## config.mk

```make
export PLATFORM = ihp-sg13g2
export DESIGN_NAME = reg_exchange_array_flat
export DESIGN_NICKNAME = d
export VERILOG_FILES = /design/src/rtl/reg_exchange_array_if.sv /design/src/rtl/reg_exchange_array.sv /design/src/flat_wrapper.sv
export SDC_FILE = /design/constraint.sdc
export NUM_CORES = 1
export LEC_CHECK = 0
export BUFFER_PORTS_ARGS = -buffer_cell sg13g2_buf_4
export CORE_MARGIN = 20
export CORE_UTILIZATION = 63
export DETAILED_ROUTE_END_ITERATION = 7
export PLACE_DENSITY = 0.87
export SYNTH_ARGS = -nofsm -noshare
export SYNTH_HDL_FRONTEND = slang
export SYNTH_SLANG_ARGS = --single-unit
```

## constraint.sdc

```tcl
create_clock -name clk -period 1.2 [get_ports clk]
set_input_delay 0.18 -clock clk [delete_from_list [all_inputs] [get_ports clk]]
set_output_delay 0.18 -clock clk [all_outputs]
set_load 0.005 [all_outputs]
```

## src/rtl/reg_exchange_array_if.sv

```systemverilog
// reg_exchange_array_if: command/read bus for reg_exchange_array
// Command side: cmd_valid/cmd_ready handshake with cmd_op, idx_a, idx_b, cmd_amt, wr_data.
// Read side: rd_idx selects, rd_data returns; done pulses per completed command; xchg_cnt counts exchanges.
interface reg_exchange_array_if #(parameter int WIDTH = 8, parameter int DEPTH = 4);
  localparam int AW = $clog2(DEPTH);
  logic             cmd_valid;
  logic             cmd_ready;
  logic [1:0]       cmd_op;
  logic [AW-1:0]    idx_a;
  logic [AW-1:0]    idx_b;
  logic [AW-1:0]    cmd_amt;
  logic [WIDTH-1:0] wr_data;
  logic [AW-1:0]    rd_idx;
  logic [WIDTH-1:0] rd_data;
  logic             done;
  logic [15:0]      xchg_cnt;
  modport master (output cmd_valid, cmd_op, idx_a, idx_b, cmd_amt, wr_data, rd_idx,
                  input cmd_ready, rd_data, done, xchg_cnt);
  modport slave  (input cmd_valid, cmd_op, idx_a, idx_b, cmd_amt, wr_data, rd_idx,
                  output cmd_ready, rd_data, done, xchg_cnt);
endinterface

```

## src/rtl/reg_exchange_array.sv

```systemverilog
// reg_exchange_array: register file with LOAD, SWAP and multi-cycle ROTL/ROTR commands
// Ports: clk, rst (async active-high), bus (reg_exchange_array_if.slave).
// Macro XCHG_COUNT_EN builds the 16-bit SWAP/ROTL/ROTR completion counter; otherwise xchg_cnt is 0.
module reg_exchange_array #(
  parameter int WIDTH = 8,
  parameter int DEPTH = 4
) (
  input logic clk,
  input logic rst,
  reg_exchange_array_if.slave bus
);
  localparam int AW = $clog2(DEPTH);
  typedef enum logic {IDLE, ROT} state_t;
  state_t           state_q, state_d;
  logic [WIDTH-1:0] regs_q [DEPTH];
  logic [WIDTH-1:0] regs_d [DEPTH];
  logic [WIDTH-1:0] rl [DEPTH];
  logic [WIDTH-1:0] rr [DEPTH];
  logic [AW-1:0]    rem_q, rem_d;
  logic             dir_q, dir_d;
  logic             done_q, done_d;
  logic             accept;
  for (genvar i = 0; i < DEPTH; i++) begin : g_rot
    assign rl[i] = regs_q[(i + DEPTH - 1) % DEPTH];
    assign rr[i] = regs_q[(i + 1) % DEPTH];
  end
  assign bus.cmd_ready = (state_q == IDLE) && !rst;
  assign accept        = bus.cmd_valid && bus.cmd_ready;
  assign bus.rd_data   = regs_q[bus.rd_idx];
  assign bus.done      = done_q;
  always_comb begin
    regs_d  = regs_q;
    state_d = state_q;
    rem_d   = rem_q;
    dir_d   = dir_q;
    done_d  = 1'b0;
    if (state_q == ROT) begin
      regs_d = dir_q ? rr : rl;
      rem_d  = rem_q - AW'(1);
      if (rem_q == AW'(1)) begin
        state_d = IDLE;
        done_d  = 1'b1;
      end
    end else if (accept) begin
      case (bus.cmd_op)
        2'b00: begin
          regs_d[bus.idx_a] = bus.wr_data;
          done_d            = 1'b1;
        end
        2'b01: begin
          regs_d[bus.idx_a] = regs_q[bus.idx_b];
          regs_d[bus.idx_b] = regs_q[bus.idx_a];
          done_d            = 1'b1;
        end
        default: begin
          // cmd_op[0] selects ROTR; first shift happens on the accept edge
          dir_d = bus.cmd_op[0];
          if (bus.cmd_amt == '0) done_d = 1'b1;
          else begin
            regs_d = bus.cmd_op[0] ? rr : rl;
            rem_d  = bus.cmd_amt - AW'(1);
            if (bus.cmd_amt == AW'(1)) done_d = 1'b1;
            else state_d = ROT;
          end
        end
      endcase
    end
  end
  always_ff @(posedge clk or posedge rst) begin
    if (rst) begin
      state_q <= IDLE;
      regs_q  <= '{default: '0};
      rem_q   <= '0;
      dir_q   <= 1'b0;
      done_q  <= 1'b0;
    end else begin
      state_q <= state_d;
      regs_q  <= regs_d;
      rem_q   <= rem_d;
      dir_q   <= dir_d;
      done_q  <= done_d;
    end
  end
`ifdef XCHG_COUNT_EN
  logic [15:0] cnt_q;
  logic        inc;
  // every completion counts except a LOAD accepted from IDLE
  assign inc = done_d && !(state_q == IDLE && bus.cmd_op == 2'b00);
  always_ff @(posedge clk or posedge rst) begin
    if (rst) cnt_q <= '0;
    else if (inc) cnt_q <= cnt_q + 16'd1;
  end
  assign bus.xchg_cnt = cnt_q;
`else
  assign bus.xchg_cnt = '0;
`endif
endmodule

```

## src/flat_wrapper.sv

```systemverilog
// flat-port wrapper written by rule: the top's interface ports become plain ports
module reg_exchange_array_flat 
#(
  parameter int WIDTH = 8,
  parameter int DEPTH = 4
)
  (clk, rst, bus_cmd_valid, bus_cmd_op, bus_idx_a, bus_idx_b, bus_cmd_amt, bus_wr_data, bus_rd_idx, bus_cmd_ready, bus_rd_data, bus_done, bus_xchg_cnt);
  reg_exchange_array_if #(.WIDTH(WIDTH), .DEPTH(DEPTH)) bus_i ();
  input logic clk;
  input logic rst;
  input wire logic [$bits(bus_i.cmd_valid)-1:0] bus_cmd_valid;
  input wire logic [$bits(bus_i.cmd_op)-1:0] bus_cmd_op;
  input wire logic [$bits(bus_i.idx_a)-1:0] bus_idx_a;
  input wire logic [$bits(bus_i.idx_b)-1:0] bus_idx_b;
  input wire logic [$bits(bus_i.cmd_amt)-1:0] bus_cmd_amt;
  input wire logic [$bits(bus_i.wr_data)-1:0] bus_wr_data;
  input wire logic [$bits(bus_i.rd_idx)-1:0] bus_rd_idx;
  output wire logic [$bits(bus_i.cmd_ready)-1:0] bus_cmd_ready;
  output wire logic [$bits(bus_i.rd_data)-1:0] bus_rd_data;
  output wire logic [$bits(bus_i.done)-1:0] bus_done;
  output wire logic [$bits(bus_i.xchg_cnt)-1:0] bus_xchg_cnt;
  assign bus_i.cmd_valid = bus_cmd_valid;
  assign bus_i.cmd_op = bus_cmd_op;
  assign bus_i.idx_a = bus_idx_a;
  assign bus_i.idx_b = bus_idx_b;
  assign bus_i.cmd_amt = bus_cmd_amt;
  assign bus_i.wr_data = bus_wr_data;
  assign bus_i.rd_idx = bus_rd_idx;
  assign bus_cmd_ready = bus_i.cmd_ready;
  assign bus_rd_data = bus_i.rd_data;
  assign bus_done = bus_i.done;
  assign bus_xchg_cnt = bus_i.xchg_cnt;
  reg_exchange_array #(.WIDTH(WIDTH), .DEPTH(DEPTH)) u_core (.clk(clk), .rst(rst), .bus(bus_i));
endmodule
```

# [Word-level counts from Yosys, hierarchy flattened]
# Cells that the tools add are included.
[word_totals] regBits=37 output_inout_bits=26 wordCells=76
[op_classes] add_sub_neg=2 magnitude_cmp=5 n_eq_ne=6 mux=38 n_bitwise=5 n_reduce_logical=12
[ops] cell="32-bit two-way mux" count=5
[ops] cell="32-bit bitwise mux" count=3
[ops] cell="8-bit two-way mux" count=8
[ops] cell="32-bit case mux with 2 select lines" count=1
[ops] cell="8-bit binary-select mux with 2-bit select" count=3
[ops] cell="8-bit demux with 2-bit select" count=2
[ops] cell="1-bit two-way mux" count=12
[ops] cell="3-bit >= comparator (second input constant)" count=3
[ops] cell="2-bit NOT with 3-bit output" count=3
[ops] cell="2-bit two-way mux" count=4
[ops] cell="2-bit by 1-bit == test with 1-bit output (second input constant)" count=3
[ops] cell="3-bit by 1-bit less-than comparator with 1-bit output (second input constant)" count=2
[ops] cell="3-bit AND reduction" count=2
[ops] cell="1-bit logical AND" count=4
[ops] cell="2-bit logical NOT" count=2
[ops] cell="2-bit by 1-bit inequality test with 1-bit output (second input constant)" count=2
[ops] cell="4-bit by 3-bit inequality test with 1-bit output (second input constant)" count=1
[ops] cell="2-bit by 1-bit subtractor with 2-bit output (second input constant)" count=2
[ops] cell="1-bit NOT" count=2
[ops] cell="2-bit AND reduction" count=1
[ops] cell="2-bit nonzero test" count=1
[ops] cell="2-bit OR reduction" count=1
[ops] cell="1-bit logical NOT" count=1

# [Depth between registers and ports, before layout]
# Gate-level depths: netlist of run 1.
[logic_depth] depth_word=10 depth_mapped=9

# [Least setup slack after synthesis of run 1]
# No wires, ideal clock.
[synth_timing] path_type="input to register" start="in bus_idx_a[0]" end="reg u_core.regs_q[10] (netlist name)" setup_time_ns=0.138 t_arrival_ns=0.908 required_time_ns=1.062 setup_slack_ns=0.154 stages=8 path_buffers=3 cell_sequence="buf_16 buf_16 nor2b_2 buf_8 mux2_1 o21ai_1 a221oi_1 a221oi_1"
[synth_via] elab_chain_len=10 elab_cells_between_ends=15
[synth_rtl] element="start: declaration" line_no="flat_wrapper.sv:13" text="input wire logic [$bits(bus_i.idx_a)-1:0] bus_idx_a;"
[synth_rtl] element="2-bit NOT with 3-bit output (implied by the code) (*)" line_no="reg_exchange_array.sv:47, reg_exchange_array.sv:51, reg_exchange_array.sv:52"
[synth_rtl] element="3-bit >= comparator (implied by the code) or 3-bit by 1-bit less-than comparator with 1-bit output (tied branches)" line_no="reg_exchange_array.sv:47, reg_exchange_array.sv:51"
[synth_rtl] element="1-bit logical AND (implied by the code)" line_no="reg_exchange_array.sv:47, reg_exchange_array.sv:51"
[synth_rtl] element="8-bit two-way mux (implied by the code)" line_no="reg_exchange_array.sv:47, reg_exchange_array.sv:51"
[synth_rtl] element="8-bit demux with 2-bit select" line_no="reg_exchange_array.sv:47, reg_exchange_array.sv:51"
[synth_rtl] element="32-bit bitwise mux" line_no="reg_exchange_array.sv:51" text="regs_d[bus.idx_a] = regs_q[bus.idx_b];"
[synth_rtl] element="32-bit bitwise mux" line_no="reg_exchange_array.sv:52" text="regs_d[bus.idx_b] = regs_q[bus.idx_a];"
[synth_rtl] element="32-bit case mux with 2 select lines (*)" line_no="reg_exchange_array.sv:45" text="case (bus.cmd_op)"
[synth_rtl] element="32-bit two-way mux (*)" line_no="reg_exchange_array.sv:44" text="end else if (accept) begin"
[synth_rtl] element="32-bit two-way mux (*)" line_no="reg_exchange_array.sv:37" text="if (state_q == ROT) begin"
[synth_rtl] element="end signal: assignment" line_no="reg_exchange_array.sv:78" text="regs_q <= regs_d;"
[synth_rtl] element="end: declaration" line_no="reg_exchange_array.sv:15" text="logic [WIDTH-1:0] regs_q [DEPTH];"
# Mark *: on every way between the ends. The rest lies on a longest branch, timed or not. The select of a mux whose other input is x is not followed.
# A chain may end at the register's enable or synchronous reset.

# [Worst setup path in the final report of run 1]
[layout_timing] start="reg u_core.regs_q[30] (netlist name)" end="out bus_rd_data[6]"
[layout_via] elab_chain_len=3
[layout_rtl] element="8-bit binary-select mux with 2-bit select" line_no="reg_exchange_array.sv:29" text="assign bus.rd_data = regs_q[bus.rd_idx];"
[layout_rtl] element="8-bit two-way mux (implied by the code) (2 in a row)" line_no="reg_exchange_array.sv:29"
[layout_rtl] element="end: declaration" line_no="flat_wrapper.sv:19" text="output wire logic [$bits(bus_i.rd_data)-1:0] bus_rd_data;"
# Every way passes these cells. The select of a mux whose other input is x is not followed.

==> results of run 1 <==
[worst max-delay path, delay by kind of cell, from the launching register on]
kind	cells	cell delay (ps)
multiplexers	1	220
buffers and inverters	2	270
flip-flops	1	220
[what timing repair did]
action | CTS | global route
endpoints found under the setup margin | 0 | 24
setup buffers | 0 | 0
resized for setup | 0 | 7
[placed cells by master, fill, tap and decap left out, types with 2 or more instances in the layout]
cell	count
and2_1	5
a221oi_1	74
dfrbpq_1	35
or2_1	12
a21oi_1	21
nor2_2	3
nand2_2	2
nor2b_2	4
buf_4	45
nor2b_1	16
o21ai_1	84
nor2_1	52
nand3_1	5
dfrbpq_2	2
mux2_1	46
buf_1	88
a21o_1	33
nand2_1	55
nand3b_1	2
inv_2	2
buf_8	16
nand2b_1	26
tielo	16
buf_2	36
mux4_1	16
nor3_1	5
a22oi_1	29
and3_1	2
inv_1	24
[layer usage]
| metal | GRT usage | vias up | routed length (um) |
|---|---|---|---|
| Metal5 | 0.000413 | - | 115 |
| Metal4 | 0.0133 | 15 | 3200 |
| Metal3 | 0.187 | 570 | 10300 |
| Metal2 | 0.311 | 2690 | 10000 |
| Metal1 | - | 2646 | - |
[state kept, by name, indices dropped and copies added, names as in the netlist]
signal           flops
u_core.regs_q       32
u_core.state_q       1
u_core.rem_q         2
u_core.bus.done      1
u_core.dir_q         1
[cells in the mapped netlist, types with 8 or more instances]
| cell | instances |
|---|---|
| o21ai_1 | 84 |
| a221oi_1 | 74 |
| buf_1 | 60 |
| nand2_1 | 55 |
| nor2_1 | 52 |
| mux2_1 | 46 |
| dfrbpq_1 | 37 |
| buf_2 | 35 |
| a21o_1 | 33 |
| a22oi_1 | 29 |
| nand2b_1 | 26 |
| inv_1 | 22 |
| a21oi_1 | 21 |
| mux4_1 | 16 |
| nor2b_1 | 16 |
| or2_1 | 12 |
| buf_8 | 11 |
| buf_4 | 8 |
[worst paths after layout]
check	cells after the start	endpoint	slack [ps]
max	3	bus_rd_data[6]	70
min	4	u_core.rem_q[0]	200
max reg2reg	5	u_core.regs_q[18]	110
min reg2reg	1	u_core.rem_q[0]	320
max in group asynchronous	4	u_core.regs_q[5]	580
min in group asynchronous	2	u_core.state_q	310
[cell type report]
class	instances	area, um2	share of cell area
Tie cell	16	116	0.0117
Clock inverter	3	16.3	0.00165
Multi-Input combinational cell	498	5840	0.589
Timing Repair Buffer	176	1870	0.188
Inverter	23	129	0.0130
Clock buffer	9	131	0.0132
Sequential cell	37	1820	0.183
[power by group]
part	total [mW]	internal [mW]	switching [mW]
Clock	0.615	0.283	0.332
Sequential	2.88	2.35	0.523
Combinational	3.79	1.79	2.00
Total	7.28	4.43	2.86
[through the flow]
stage | power, mW | setup TNS [ps] | hold slack [ps] | setup slack [ps] | std cells
6_report | 7.28 | 0 | 201 | 73.4 | 762
2_1_floorplan | 5.43 | 0 | 287 | 154 | 690
5_1_grt | 7.68 | 0 | 178 | 1.26 | 762
4_1_cts | 7.14 | 0 | 188 | 49.9 | 762
3_5_place_dp | 6.52 | -857 | 311 | -110 | 750
3_3_place_gp | 6.32 | -243 | 308 | -45.8 | 750
[logic make-up after synthesis]
kind of cell	count (synthesis)	synth area share
compound gates	241	0.307
simple gates	194	0.180
buf+inv	139	0.150
mux	62	0.160
flops	37	0.201
xor+xnor	1	0.00161
other cells	1	0.000806
==> flow_metrics.env, run 1 <==
export IMPL_drc=0
export IMPL_grt_pass1_wl_mm=37.0
export IMPL_p_per_area_mw_per_mm2=735
export IMPL_netlist_area_mm2=0.00900
export IMPL_post_route_period_util=0.939
export IMPL_hp_start="bus_cmd_amt[0]"
export IMPL_relSlewSlack=0.885
export IMPL_drtIter0Drc=660
export IMPL_postLayoutCoreUtil=0.734
export IMPL_synthCells=675
export IMPL_final_area_mm2=0.00991
export IMPL_cts_buffers=9
export IMPL_ys_seq_area_frac=0.201
export IMPL_grt_pass1_vias=5370
export IMPL_via_count=5921
export IMPL_finalHoldViolCount=0
export IMPL_antenna_found_initial=0
export IMPL_root_buffer="buf_4"
export IMPL_start_util=0.667
export IMPL_ys_types=35
export IMPL_die_h_um=160
export IMPL_drt_pass1_iterations=7
export IMPL_clk_latency_ps=240
export IMPL_finClkSkew_ps=8.62
export IMPL_drv_fanout=0
export IMPL_netlist_area_leader_share=0.201
export IMPL_cts_tree="done"
export IMPL_yosys_top_cells_area="dfrbpq_1 (20%), a221oi_1 (12%), mux2_1 (9.3%)"
export IMPL_status="finished clean"
export IMPL_drive_above_1_share=0.147
export IMPL_grt_max_degree=9
export IMPL_cp_start_kind="flop"
export IMPL_regToRegStartpoint="u_core.regs_q[10]"
export IMPL_fmax_mhz=888
export IMPL_wl_mm=23.6
export IMPL_drv_cap=0
export IMPL_wl_per_cell_um=31.0
export IMPL_yosysWarnings=1
export IMPL_fp_dieArea_mm2=0.0255
export IMPL_cp_slowest_cell="dfrbpq_1"
export IMPL_max_stage_delay_ps=220
export IMPL_cp_max_fo=7
export IMPL_io_pins=47
export IMPL_cts_htree_levels=3
export IMPL_arrival_ps=950
export IMPL_dp_hpwl_mm=18.2
export IMPL_antenna_cells=0
export IMPL_nFillCells=633
export IMPL_post_route_min_period_ps=1130
export IMPL_rows=30
export IMPL_finalNetCount=782
export IMPL_yosys_most_used_dff="dfrbpq_1"
export IMPL_clk_pin_slew_worst_paths_ps=40
export IMPL_grt_ovfl_total=0
export IMPL_core_mm2=0.0135
export IMPL_cts_num_sinks=37
export IMPL_grt_total_usage=0.124
export IMPL_cp_data_required_time_ps=1020
export IMPL_gp_congestion=0.528
export IMPL_portBuffers=30
export IMPL_area_growth_pct=10.1
export IMPL_hold_buffers=0
export IMPL_vdd_drop_max_uv=12400
export IMPL_synth_top_cell_by_area="dfrbpq_1"
export IMPL_end_kind="output pin"
export IMPL_worst_pin_slew_ps=289
export IMPL_worstSetupStartpoint="u_core.regs_q[30]"
export IMPL_tap_cells=0
export IMPL_rsz0062_at_grt="no"
export IMPL_viasPerCell=7.77
export IMPL_fp_dieW_um=160
export IMPL_syn_area_per_cell_um2=13.3
export IMPL_final_max_slew_viol_count=0
export IMPL_synth_seq_cells=37
export IMPL_dpl_instance_area_mm2=0.00975
export IMPL_setup_viol=0
export IMPL_clockBufferDepth=2
export IMPL_worst_setup_path_type="flop to output pin"
export IMPL_p_leak_nw=293
export IMPL_hold_class="primary input to flop"
export IMPL_cp_cell_sequence="buf_1 -> mux4_1 -> buf_4"
export IMPL_ant_nets=0
(Power assumes the default switching activity.)
==> run 2, diff against run 1 <==
Settings changed: PLACE_DENSITY 0.87 to 0.83.
==> flow_metrics.env, run 2 (synthesis gave the netlist of run 1 again) <==
export IMPL_grt_total_usage=0.126
export IMPL_rsz0062_at_grt="no"
export IMPL_grt_use_metal3=0.186
export IMPL_crit_path_frequent_cell="buf_4"
export IMPL_drive_above_1_share=0.137
export IMPL_busiest_layer="Metal2"
export IMPL_cp_num_buf_inv=3
export IMPL_cts_htree_levels=3
export IMPL_worst_pin_slew_ps=363
export IMPL_gp_congestion=0.532
export IMPL_viasPerCell=7.78
export IMPL_fp_dieArea_mm2=0.0255
export IMPL_cp_top_family="buffers and inverters"
export IMPL_multi_input_area_mm2=0.00584
export IMPL_intPower_mw=4.49
export IMPL_rows=30
export IMPL_relSlewSlack=0.855
export IMPL_finClkSkew_ps=12.6
export IMPL_power_total_mw=7.37
export IMPL_drv_cap=0
export IMPL_wl_metal2_mm=10.3
export IMPL_seqCellArea_mm2=0.00182
export IMPL_mostFrequentLayoutCells="buf_1 (103), o21ai_1 (84), a221oi_1 (74)"
export IMPL_grt_pass1_wl_mm=37.5
export IMPL_finalHoldViolCount=0
export IMPL_cp_slowest_cell="dfrbpq_1"
export IMPL_dr_wl_metal4_mm=3.41
export IMPL_clockBufferDepth=2
export IMPL_end_kind="output pin"
export IMPL_seqPwrFrac=0.391
export IMPL_post_route_min_period_ps=1130
export IMPL_drc=0
export IMPL_clk_pin_slew_worst_paths_ps=40
export IMPL_cp_cell_sequence="buf_4 -> buf_1 -> mux4_1 -> buf_4"
export IMPL_drv_fanout=0
export IMPL_p_sw_frac=0.391
export IMPL_drtIter0Drc=822
export IMPL_area_growth_pct=10.9
export IMPL_portBuffers=30
export IMPL_final_common_cell="buf_1"
export IMPL_comb_power_share=0.524
export IMPL_vdd_drop_max_uv=10000
export IMPL_clockPowerShare=0.085
export IMPL_wl_per_cell_um=31.1
export IMPL_metal4_usage=0.0138
export IMPL_max_stage_delay_ps=210
export IMPL_ant_nets=0
export IMPL_tap_cells=0
export IMPL_arrival_ps=950
export IMPL_post_route_period_util=0.945
export IMPL_worst_setup_path_type="flop to output pin"
export IMPL_grt_ovfl_total=0
export IMPL_r2r_slack_ps=100
export IMPL_cts_tree="done"
export IMPL_cp_start_kind="flop"
export IMPL_grt_max_degree=9
export IMPL_io_pins=47
export IMPL_largest_register="u_core.regs_q"
export IMPL_wl_mm=24.0
export IMPL_root_buffer="buf_4"
export IMPL_r2r_cells=6
export IMPL_largest_register_ffs=32
export IMPL_hp_start="bus_cmd_amt[1]"
export IMPL_dp_hpwl_mm=18.6
export IMPL_via_count=6005
export IMPL_antenna_cells=0
export IMPL_hold_buffers=0
export IMPL_cts_num_sinks=37
export IMPL_dp_cells=761
export IMPL_clk_latency_ps=250
export IMPL_whs_path_depth=4
export IMPL_regToRegStartpoint="u_core.regs_q[5]"
export IMPL_drt_pass1_iterations=5
export IMPL_die_h_um=160
export IMPL_fp_dieW_um=160
export IMPL_final_max_slew_viol_count=0
export IMPL_reg_largest_list="u_core.regs_q x32, u_core.rem_q x2"
export IMPL_stdcell_count=772
export IMPL_finalNetCount=792
export IMPL_grt_util_metal2=0.320
export IMPL_cts_buffers=9
export IMPL_metal3_length_mm=10.1
export IMPL_timing_rr_end="u_core.regs_q[13]"
export IMPL_grt_pass1_vias=5573
export IMPL_postLayoutCoreUtil=0.740
export IMPL_p_sw_mw=2.88
export IMPL_p_leak_nw=287
export IMPL_p_per_area_mw_per_mm2=738
export IMPL_nFillCells=625
export IMPL_cp_data_required_time_ps=1020
export IMPL_core_mm2=0.0135
export IMPL_hold_end="u_core.bus.done"
export IMPL_hold_class="primary input to flop"
export IMPL_fmax_mhz=882
export IMPL_antenna_found_initial=0
export IMPL_cp_max_fo=7
export IMPL_status="finished clean"
export IMPL_setup_viol=0
export IMPL_start_util=0.667
[run 2: cell types whose count changed in the layout (fill, tap and decap cells not counted), sizes merged]
cell,previous run,this run
buf,185,195
[run 2: worst max path at each step]
stage / endpoint / cells past startpoint / from / slack, ps
3_3_place_gp: u_core.regs_q[24] / 7 / bus_idx_a[0] / -50
3_5_place_dp: u_core.regs_q[2] / 10 / bus_cmd_op[1] / -300
2_1_floorplan: u_core.regs_q[10] / 8 / bus_idx_a[0] / 150
4_1_cts: bus_rd_data[0] / 4 / u_core.regs_q[0] / 4
6_report: bus_rd_data[0] / 4 / u_core.regs_q[0] / 70
5_1_grt: bus_rd_data[0] / 3 / u_core.regs_q[16] / 5
[run 2: power by group through the flow]
stage	combinational [mW]	sequential, mW	clock, mW
6_report	3.86	2.88	0.628
3_5_place_dp	3.72	2.88	0
3_3_place_gp	3.55	2.85	0
5_1_grt	4.16	2.93	0.677
4_1_cts	3.74	2.86	0.628
2_1_floorplan	2.99	2.44	0
[run 2: tightest hold or removal path, delay by kind of cell]
kind | cells | cell delay (ps)
buffers and inverters | 1 | 70
AO/OA/AOI/OAI | 1 | 40
AND/OR/NAND/NOR | 2 | 100
[run 2: cell type report]
cell class              instances  area share
clock inverters                 3     0.00164
clock buffers                   9      0.0131
multi-input cells             498       0.585
flip-flops and latches         37       0.182
tie cells                      16      0.0116
inverters                      23      0.0127
repair buffers                186       0.194
[run 2: what timing repair did]
action	CTS	global route
resized for setup	2	9
pin swaps	0	0
setup endpoints to repair	10	16
setup buffers	0	0
[run 2: routing by layer]
metal   share of wire  up-vias
Metal1              -     2673
Metal5         0.0037        -
Metal4           0.14       13
Metal2           0.43     2700
Metal3           0.42      619
[run 2: metrics by stage]
stage	cell area [um2]	TNS [ps]	setup WS, ps	hold slack, ps
6_report	9980	0	66.5	185
5_1_grt	9980	0	4.74	183
4_1_cts	9960	0	4.32	176
3_5_place_dp	9810	-5630	-301	316
3_3_place_gp	9790	-261	-54.7	304
2_1_floorplan	9110	0	154	287
==> run 3, diff against run 2 <==
Settings changed: CELL_PAD_IN_SITES_DETAIL_PLACEMENT set to 0, CELL_PAD_IN_SITES_GLOBAL_PLACEMENT set to 1, CORE_UTILIZATION 63 to 49, PLACE_DENSITY 0.83 to not set, PLACE_DENSITY_LB_ADDON set to 0.1.
==> flow_metrics.env, run 3 (synthesis gave the netlist of run 1 again) <==
export IMPL_clk_pin_slew_worst_paths_ps=50
export IMPL_cp_slowest_cell="dfrbpq_1"
export IMPL_drv_cap=0
export IMPL_core_mm2=0.0179
export IMPL_mostFrequentLayoutCells="buf_1 (91), o21ai_1 (84), a221oi_1 (74)"
export IMPL_final_common_cell="buf_1"
export IMPL_antenna_found_initial=0
export IMPL_portBuffers=30
export IMPL_status="finished clean"
export IMPL_tap_cells=0
export IMPL_drc=0
export IMPL_hp_start="rst"
export IMPL_setup_viol=0
export IMPL_worst_setup_path_type="flop to output pin"
export IMPL_die_h_um=176
export IMPL_cp_data_required_time_ps=1020
export IMPL_wl_mm=24.5
export IMPL_setup_tns_ps=0
export IMPL_io_pins=47
export IMPL_cts_htree_levels=3
export IMPL_max_stage_delay_ps=250
export IMPL_cts_buffers=9
export IMPL_gp_congestion=0.493
export IMPL_relSlewSlack=0.874
export IMPL_grt_total_usage=0.108
export IMPL_dp_hpwl_mm=19.0
export IMPL_r2r_cells=5
export IMPL_hold_slack_ps=196
export IMPL_clockPowerShare=0.086
export IMPL_p_leak_nw=539
export IMPL_intPower_mw=4.53
export IMPL_cp_cell_sequence="buf_1 -> mux4_1 -> buf_4"
export IMPL_post_route_period_util=0.935
export IMPL_dr_wl_metal4_mm=1.62
export IMPL_final_area_mm2=0.0101
export IMPL_ant_nets=0
export IMPL_grt_pass1_vias=5510
export IMPL_rows=35
export IMPL_p_sw_frac=0.387
export IMPL_p_sw_mw=2.86
export IMPL_metal3_length_mm=11.0
export IMPL_fmax_mhz=892
export IMPL_cts_tree="done"
export IMPL_post_route_min_period_ps=1120
export IMPL_via_count=5634
export IMPL_p_per_area_mw_per_mm2=728
export IMPL_area_growth_pct=12.7
export IMPL_fp_dieW_um=176
export IMPL_worst_pin_slew_ps=317
export IMPL_preCtsSetupSlack_ps=-50.4
export IMPL_viasPerCell=7.24
export IMPL_rsz0062_at_grt="no"
export IMPL_arrival_ps=940
export IMPL_regToRegStartpoint="u_core.regs_q[12]"
export IMPL_clockBufferDepth=2
export IMPL_cts_num_sinks=37
export IMPL_timing_rr_end="u_core.regs_q[20]"
export IMPL_dp_cells=766
export IMPL_cp_start_kind="flop"
export IMPL_cp_max_fo=6
export IMPL_wl_per_cell_um=31.5
export IMPL_hold_buffers=0
export IMPL_final_max_slew_viol_count=0
export IMPL_fp_dieArea_mm2=0.0308
export IMPL_r2r_slack_ps=90
export IMPL_worst_slack_ps=78.4
export IMPL_stdcell_count=778
export IMPL_hold_end="u_core.bus.done"
export IMPL_finalNetCount=798
export IMPL_wl_metal2_mm=11.9
export IMPL_drive_above_1_share=0.157
export IMPL_start_util=0.503
export IMPL_comb_power_share=0.524
export IMPL_drt_pass1_iterations=5
export IMPL_antenna_cells=0
export IMPL_vdd_drop_max_uv=20900
export IMPL_end_kind="output pin"
export IMPL_largest_register_ffs=32
export IMPL_drtIter0Drc=409
export IMPL_finClkSkew_ps=7.04
export IMPL_clk_latency_ps=240
export IMPL_drv_fanout=0
export IMPL_reg_largest_list="u_core.regs_q x32, u_core.rem_q x2"
export IMPL_grt_ovfl_total=0
export IMPL_root_buffer="buf_4"
export IMPL_dpl_instance_area_mm2=0.00999
export IMPL_grt_pass1_wl_mm=38.4
export IMPL_whs_path_depth=4
export IMPL_largest_register="u_core.regs_q"
export IMPL_seqPwrFrac=0.390
export IMPL_cts_setup_buffers=0
export IMPL_finalHoldViolCount=0
export IMPL_hold_class="primary input to flop"
export IMPL_grt_max_degree=9
## run 3: cell types whose count changed in the layout (fill, tap and decap cells not counted)
cell	delta
buf_8	+6
buf_2	+11
dfrbpq_1	+2
buf_4	+1
dfrbpq_2	-2
buf_1	-12
## run 3: final cells by class
type	instances	area, um2
fillers	1046	7760
multi-input cells	498	5840
repair buffers	192	2110
flip-flops and latches	37	1810
clock buffers	9	131
inverters	23	127
tie cells	16	116
clock inverters	3	16.3
## run 3: worst max-delay path by stage
stage,start,endpoint,cells after the start
2_1_floorplan,bus_idx_a[0],u_core.regs_q[10],8
3_3_place_gp,bus_idx_a[0],u_core.regs_q[20],8
3_5_place_dp,bus_idx_a[0],u_core.regs_q[21],7
4_1_cts,u_core.regs_q[30],bus_rd_data[6],3
5_1_grt,u_core.regs_q[6],bus_rd_data[6],3
6_report,u_core.regs_q[25],bus_rd_data[1],3
## run 3: per-stage QoR
step                power [mW]   util
detailed placement        6.66  0.558
CTS                       7.31  0.566
floorplan                 5.43      -
global placement          6.59  0.558
global route              7.87  0.567
finish                    7.39  0.567
## run 3: per-layer routing
layer | GRT usage | vias up | share of wire
Metal1 | - | 2684 | -
Metal2 | 0.268 | 2674 | 0.48
Metal3 | 0.172 | 271 | 0.45
Metal4 | 0.00265 | 5 | 0.066
Metal5 | 0 | - | 0.0013
## run 3: power groups by stage
stage	clock, mW	combinational (mW)	sequential, mW
after floorplan	0	2.99	2.44
after global routing	0.689	4.23	2.95
after detailed placement	0	3.78	2.89
after global placement	0	3.71	2.87
final	0.633	3.88	2.88
after CTS	0.640	3.80	2.87
## run 3: worst max-delay path: cells and delay by family, from the launching register on
| family | cells | cell delay (ps) |
|---|---|---|
| DFF | 1 | 250 |
| buffers and inverters | 2 | 260 |
| muxes | 1 | 200 |
## run 3: what timing repair did
item | CTS | global route
setup endpoints to repair | 0 | 3
resized for setup | 0 | 6
endpoints found under the hold margin | 0 | 0
